===== config.mk =====
export PLATFORM = asap7
export DESIGN_NAME = div32x16_seq
export DESIGN_NICKNAME = d
export VERILOG_FILES = /design/src/rtl/div32x16_seq.sv
export SDC_FILE = /design/constraint.sdc
export NUM_CORES = 1
export LEC_CHECK = 0
export BUFFER_PORTS_ARGS = -buffer_cell BUFx2_ASAP7_75t_R
export CAP_MARGIN = 20
export CORE_MARGIN = 1
export CORE_UTILIZATION = 55
export CORNER = BC
export CTS_BUF_LIST = BUFx2_ASAP7_75t_R BUFx4_ASAP7_75t_R BUFx8_ASAP7_75t_R
export DETAILED_ROUTE_END_ITERATION = 16
export PLACE_DENSITY = 0.88
export SYNTH_ARGS = -nofsm -noshare
export SYNTH_HDL_FRONTEND = slang
export SYNTH_SLANG_ARGS = --single-unit
export TNS_END_PERCENT = 20

===== constraint.sdc =====
# times in ps, capacitances in fF
create_clock -name clk -period 678 [get_ports clk]
set_input_delay 67.8 -clock clk [delete_from_list [all_inputs] [get_ports clk]]
set_output_delay 67.8 -clock clk [all_outputs]
set_load 1 [all_outputs]

===== src/rtl/div32x16_seq.sv =====
// -----------------------------------------------------------------------------
// div32x16_seq
// Sequential unsigned 32-by-16 restoring divider. It produces one quotient bit
// per clock and uses valid/ready handshakes on both input and output.
// Operands with dividend < 256 take a shortened 8-iteration path. A zero
// divisor and a quotient too wide for 16 bits are both resolved on the accept
// edge and flagged.
//
// Ports:
//   clk          clock, all state updates on the rising edge
//   rst          asynchronous reset, active-high
//   in_valid     operands valid
//   in_ready     block can accept operands (high only in IDLE)
//   dividend     32-bit unsigned dividend
//   divisor      16-bit unsigned divisor
//   out_valid    result valid (high only in DONE)
//   out_ready    consumer accepts result
//   quotient     16-bit unsigned quotient
//   remainder    16-bit unsigned remainder
//   div_by_zero  divisor was zero
//   overflow     true quotient does not fit in 16 bits
// -----------------------------------------------------------------------------
module div32x16_seq (
    input  logic        clk,
    input  logic        rst,
    input  logic        in_valid,
    output logic        in_ready,
    input  logic [31:0] dividend,
    input  logic [15:0] divisor,
    output logic        out_valid,
    input  logic        out_ready,
    output logic [15:0] quotient,
    output logic [15:0] remainder,
    output logic        div_by_zero,
    output logic        overflow
);

    typedef enum logic [1:0] {
        IDLE = 2'd0,
        CALC = 2'd1,
        DONE = 2'd2
    } state_t;

    state_t      state_q,     state_d;
    logic [4:0]  cnt_q,       cnt_d;
    // Partial remainder. It always stays below the divisor, so 16 bits hold it;
    // the 17th bit only exists transiently in the shifted trial value.
    logic [15:0] rem_q,       rem_d;
    // Dividend bits still to be consumed, MSB first.
    logic [15:0] src_q,       src_d;
    logic [15:0] divisor_q,   divisor_d;
    logic [15:0] quo_q,       quo_d;
    logic [15:0] quotient_q,  quotient_d;
    logic [15:0] remainder_q, remainder_d;
    logic        dbz_q,       dbz_d;
    logic        ovf_q,       ovf_d;

    logic [16:0] trial_s;
    logic [15:0] diff_s;
    logic        qbit_s;

    // State and datapath registers.
    always_ff @(posedge clk or posedge rst) begin
        if (rst) begin
            state_q     <= IDLE;
            cnt_q       <= 5'd0;
            rem_q       <= 16'h0000;
            src_q       <= 16'h0000;
            divisor_q   <= 16'h0000;
            quo_q       <= 16'h0000;
            quotient_q  <= 16'h0000;
            remainder_q <= 16'h0000;
            dbz_q       <= 1'b0;
            ovf_q       <= 1'b0;
        end else begin
            state_q     <= state_d;
            cnt_q       <= cnt_d;
            rem_q       <= rem_d;
            src_q       <= src_d;
            divisor_q   <= divisor_d;
            quo_q       <= quo_d;
            quotient_q  <= quotient_d;
            remainder_q <= remainder_d;
            dbz_q       <= dbz_d;
            ovf_q       <= ovf_d;
        end
    end

    // Next-state, restoring-division step and result capture.
    always_comb begin
        state_d     = state_q;
        cnt_d       = cnt_q;
        rem_d       = rem_q;
        src_d       = src_q;
        divisor_d   = divisor_q;
        quo_d       = quo_q;
        quotient_d  = quotient_q;
        remainder_d = remainder_q;
        dbz_d       = dbz_q;
        ovf_d       = ovf_q;

        trial_s = {rem_q, src_q[15]};
        qbit_s  = (trial_s >= {1'b0, divisor_q});
        // When the subtraction is taken the true difference is below the
        // divisor, so the low 16 bits of a modulo-2^16 subtract are exact.
        diff_s  = trial_s[15:0] - divisor_q;

        case (state_q)
            IDLE: begin
                if (in_valid) begin
                    divisor_d = divisor;
                    if (divisor == 16'h0000) begin
                        state_d     = DONE;
                        quotient_d  = 16'hFFFF;
                        remainder_d = dividend[15:0];
                        dbz_d       = 1'b1;
                        ovf_d       = 1'b0;
                    end else if (dividend[31:16] >= divisor) begin
                        state_d     = DONE;
                        quotient_d  = 16'hFFFF;
                        remainder_d = dividend[15:0];
                        dbz_d       = 1'b0;
                        ovf_d       = 1'b1;
                    end else if (dividend[31:8] == 24'h000000) begin
                        // Left-justify the byte so the shift stays MSB first;
                        // quotient bits [15:8] remain 0 after 8 shifts.
                        state_d = CALC;
                        rem_d   = 16'h0000;
                        src_d   = {dividend[7:0], 8'h00};
                        cnt_d   = 5'd8;
                        quo_d   = 16'h0000;
                    end else begin
                        state_d = CALC;
                        rem_d   = dividend[31:16];
                        src_d   = dividend[15:0];
                        cnt_d   = 5'd16;
                        quo_d   = 16'h0000;
                    end
                end else begin
                    state_d = IDLE;
                end
            end
            CALC: begin
                if (qbit_s) begin
                    rem_d = diff_s;
                end else begin
                    rem_d = trial_s[15:0];
                end
                src_d = {src_q[14:0], 1'b0};
                quo_d = {quo_q[14:0], qbit_s};
                cnt_d = cnt_q - 5'd1;
                if (cnt_q == 5'd1) begin
                    state_d     = DONE;
                    quotient_d  = {quo_q[14:0], qbit_s};
                    remainder_d = rem_d;
                    dbz_d       = 1'b0;
                    ovf_d       = 1'b0;
                end else begin
                    state_d = CALC;
                end
            end
            DONE: begin
                if (out_ready) begin
                    state_d = IDLE;
                end else begin
                    state_d = DONE;
                end
            end
            default: begin
                state_d = IDLE;
            end
        endcase
    end

    assign in_ready    = (state_q == IDLE);
    assign out_valid   = (state_q == DONE);
    assign quotient    = quotient_q;
    assign remainder   = remainder_q;
    assign div_by_zero = dbz_q;
    assign overflow    = ovf_q;

endmodule

# After elaboration in Yosys (flattened, before gate mapping)
# Cells that the tools add are included.
[word_totals]
regBits = 104
output_inout_bits = 36
word_cells = 74
[op_classes]
add_sub_neg = 2
magnitude_cmp = 2
n_eq_ne = 8
mux = 45
reduce_logical = 7
[op_table]
columns = ["op", "n"]
rows = [
  ["16-bit two-way mux", 17],
  ["16-bit one-hot mux with 2 select lines", 4],
  ["15-bit two-way mux", 3],
  ["15-bit one-hot mux with 2 select lines", 1],
  ["24-bit zero test", 1],
  ["5-bit two-way mux", 4],
  ["17-bit by 16-bit greater-or-equal comparator with 1-bit output", 1],
  ["16-bit greater-or-equal comparator", 1],
  ["16-bit zero test", 1],
  ["16-bit subtractor", 1],
  ["2-bit two-way mux", 5],
  ["5-bit one-hot mux with 2 select lines", 1],
  ["2-bit inequality test, second input constant", 4],
  ["4-bit AND reduction", 2],
  ["1-bit two-way mux", 7],
  ["2-bit one-hot mux with 3 select lines", 1],
  ["5-bit by 1-bit equality test with 1-bit output, second input constant", 1],
  ["5-bit by 1-bit subtractor with 5-bit output, second input constant", 1],
  ["1-bit one-hot mux with 2 select lines", 2],
  ["3-bit by 1-bit inequality test with 1-bit output, second input constant", 1],
  ["2-bit by 1-bit equality test with 1-bit output, second input constant", 1],
  ["2-bit equality test, second input constant", 1],
  ["2-bit zero test", 1],
  ["2-bit AND reduction", 1],
  ["2-bit nonzero test", 1],
]

# Logic depth before layout (Yosys ltp)
[logic_depth]
ltp_word = 6
mapped_depth = 12
depth_no_buf = 12

# Worst setup path before layout
# Ideal clock, no wire load.
[synth_timing]
path_type = "flip-flop to flip-flop"
startpoint = "register divisor_q[0]"
endpoint = "register rem_q[12]"
setup_time_ps = 15.6
arrival_time_ps = 277.5
required_ps = 662.4
path_slack_ps = 385.0
stages_incl_launch_ff = 13
n_path_buf = 0
synth_period_minus_slack_ps = 293.0
cell_sequence = "DFFASRHQNx1 -> INVx1 -> AND2x2 -> FAx1 -> INVx1 -> MAJx2 -> AO221x1 -> AO21x1 -> OA211x2 -> OA211x2 -> XOR2x2 -> OR2x2 -> AOI22x1"
[synth_via]
elab_chain_len = 3
[synth_rtl]
columns = ["item", "line_no", "source"]
rows = [
  ["start: declaration", "51", "logic [15:0] divisor_q, divisor_d;"],
  ["start signal: assignment", "80", "divisor_q <= divisor_d;"],
  ["16-bit subtractor or 17-bit by 16-bit greater-or-equal comparator with 1-bit output (tied branches)", "106, 103", ""],
  ["16-bit two-way mux (*)", "144", "if (qbit_s) begin"],
  ["16-bit one-hot mux with 2 select lines (*)", "108", "case (state_q)"],
  ["end signal: assignment", "78", "rem_q <= rem_d;"],
  ["end: declaration", "48", "logic [15:0] rem_q, rem_d;"],
]
# Mark *: on every way between the ends. The rest lies on a longest branch, timed or not.
# A chain may end at the register's enable or synchronous reset.

# Final worst setup path
[layout_timing]
startpoint = "register state_q[0]"
endpoint = "register remainder_q[12], in the netlist remainder[12]"
[layout_via]
elab_chain_len = 3
[layout_rtl]
columns = ["item", "line_no", "source"]
rows = [
  ["start: declaration", "44", "state_t state_q, state_d;"],
  ["start signal: assignment", "76", "state_q <= state_d;"],
  ["2-bit by 1-bit equality test with 1-bit output or 2-bit zero test (tied branches)", "108", ""],
  ["2-bit inequality test (no line), or another cell as far along", "n/a", ""],
  ["4-bit AND reduction (no line)", "n/a", ""],
  ["end signal: assignment", "83", "remainder_q <= remainder_d;"],
  ["end: declaration", "54", "logic [15:0] remainder_q, remainder_d;"],
]
# Several ways; a longest one is shown, not always the timed one.

==> reports/qor.csv <==
metric,value,unit
outcome,completed,
yosysUniqueCellTypes,45,
synth_area_leaders,"DFFASRHQNx1, AOI21x1, AO21x1",
dp_hpwl,1680,um
multi_input_area,53.7,um^2
finalCritPeriodShare,64.2,%
setup_violations,0,
finalSetupTns,0,ps
power_frac_seq,29.3,%
synth_area,101,um^2
dieArea,242,um^2
initial_utilization,56.6,%
p_per_area,15200,mW/mm^2
num_rows,49,
seq_area,39.4,um^2
synth.largest_area_cell,DFFASRHQNx1,
final_area,114,um^2
critical_path.max_fanout,64,
p_int,0.974,mW
fillCellCount,910,
syn_avg_cell_area,0.141,um^2
drive_gt1_share,30.9,%
root_buffer,BUFx4,
synthToLayoutAreaGrowth,12.3,%
synth_top_flop_cell,DFFASRHQNx1,
r2r_start,state_q[0],
overflow,0,
cts-resized-gates,0,
routed_wl,2250,um
netlist_instances,717,
yosysWarnings,1,
grt_pass1_wl,3480,um
place_area,111,um^2
drv_slew,0,
cp-start-kind,register,
rsz0062_at_grt,false,
tritoncts,done,
core_area,179,um^2
clkSlewWorstSetupHoldPaths,25,ps
r2r_cells,6,
grt_max_degree,70,
path_class,reg2reg,
max_cap_viol_count,0,
drc_errors,0,
endpoint,remainder[12],
rr_endpoint,remainder[12],
p_sw_share,43.6,%
grt_pass1_vias,6708,
finalWeightedCongestion,0.613,
viasPerCell,7.66,
port-buffer-count,87,
io_pins,88,
htreeDepth,3,
cp-end-kind,register,
hold_class,in2reg,
clock.fmax,2.30,GHz
vias,7513,
arrival,472,ps
cts.sinks,104,
ys_ff_latch,104,
power_leakage,56.2,nW
skew,4.32,ps
finalCriticalPeriod,435,ps
die_h,15.6,um
final_nets,931,
cts_max_path_buffers,2,
drt_iter0_markers,320,
crit_start,state_q[0],
antenna_cells,0,
yosysSeqAreaShare,39.0,%
clockPowerShare,7.6,%
dr.pass1.iters,4,
hold_viol_final,0,
dieWidth,15.6,um
r2r_slack,243,ps
track_usage,11.2,%
yosys.area.top_type_share,39.0,%
power,1.73,mW
tightest_slew,228,ps
clk_latency,51,ps
combPwrFrac,63.1,%
synth.most_common_cell,DFFASRHQNx1,
synthArstFlopShare,100,%
synthTopCellsByCount,"DFFASRHQNx1, INVx1, AO21x1",
cts_made_buffers,9,
cts_setup_buffers,0,
ant_nets,0,
power_switching,0.754,mW
wl_per_cell,2.29,um
hold_buffers,0,
ir_worst_vdd,0.00412,V
crit_required,715,ps
slew_headroom,28.8,%
-- metal layers --
| layer | wire [um] | global-route usage [%] | up-vias |
|---|---|---|---|
| M1 | - | - | 2699 |
| M5 | 71 | 3.04 | 2 |
| M2 | 753 | 26.5 | 4098 |
| M4 | 304 | 2.70 | 84 |
| M6 | 0 | 0 | 0 |
| M7 | 0 | 0 | - |
| M3 | 1120 | 22.7 | 630 |
-- how the worst min path moves through the flow --
| stage | endpoint | depth (start not counted) | start | slack (ps) |
|---|---|---|---|---|
| 2_1_floorplan | src_q[11] | 1 | src_q[11] | 37 |
| 3_3_place_gp | src_q[3] | 1 | src_q[2] | 38 |
| 3_5_place_dp | src_q[7] | 1 | src_q[6] | 39 |
| 4_1_cts | state_q[1] | 3 | out_ready | 29 |
| 5_1_grt | state_q[1] | 3 | out_ready | 27 |
| 6_report | state_q[1] | 3 | out_ready | 30 |
-- state kept, by name, indices dropped and copies added (netlist names) --
| signal | count |
|---|---|
| quotient | 16 |
| divisor_q | 16 |
| rem_q | 16 |
| quo_q | 15 |
| src_q | 16 |
| state_q | 2 |
| cnt_q | 5 |
| overflow | 1 |
| div_by_zero | 1 |
| remainder | 16 |
-- area by class of cell --
cell class	instances	area share, %
Sequential cell	104	34.7
Multi-Input combinational cell	472	47.3
Clock buffer	9	0.809
Tie cell	104	4.01
Inverter	99	3.84
Tap cell	98	2.52
Timing Repair Buffer	88	5.66
Clock inverter	7	1.16
-- cell usage in the layout, fill, tap and decap left out, types with 12 or more instances in the layout --
cell type / Yosys / routed
NAND2x1: 38 / 37
OA21x2: 32 / 32
AND3x1: 27 / 27
MAJx2: 12 / 12
AND2x2: 29 / 29
OR3x1: 25 / 25
AO21x1: 58 / 58
OAI21x1: 24 / 24
AOI21x1: 47 / 47
XNOR2x2: 25 / 25
AOI22x1: 24 / 24
TIEHIx1: 1 / 104
BUFx2: 29 / 87
DFFASRHQNx1: 104 / 104
OA211x2: 33 / 33
INVx1: 98 / 97
-- power groups by stage --
stage | Combinational, mW | Clock (mW) | Sequential, mW
final | 1.09 | 0.131 | 0.507
after global routing | 1.13 | 0.137 | 0.514
after CTS | 1.08 | 0.131 | 0.506
after detailed placement | 1.08 | 0 | 0.513
after global placement | 1.06 | 0 | 0.511
after floorplan | 0.998 | 0 | 0.475
-- logic make-up after synthesis --
| kind of cell | after synthesis | share of synthesized area (%) |
|---|---|---|
| simple gates | 165 | 15.4 |
| other cells | 1 | 0.0433 |
| flops | 104 | 39.0 |
| buf+inv | 140 | 7.95 |
| fa+ha+maj | 13 | 1.76 |
| compound gates | 259 | 30.2 |
| xor+xnor | 35 | 5.62 |
-- critical path, stage by stage, from the launching register on --
cell         delay, ps
DFFASRHQNx1         87
INVx1               42
NAND2x2            101
OR3x1               30
AND2x2              83
AOI221x1            35
AOI22x1             15
-- metrics by stage --
stage | util, % | hold WS, ps | std cells | setup slack (ps)
after detailed placement | 62.3 | 38.7 | 965 | 260
after CTS | 63.6 | 28.6 | 981 | 257
final | 63.6 | 29.8 | 981 | 243
after global routing | 63.6 | 27.5 | 981 | 229
after global placement | 62.3 | 38.1 | 965 | 263
after floorplan | - | 37.2 | 820 | 385
Note: power is estimated with default switching activity, not from simulation.
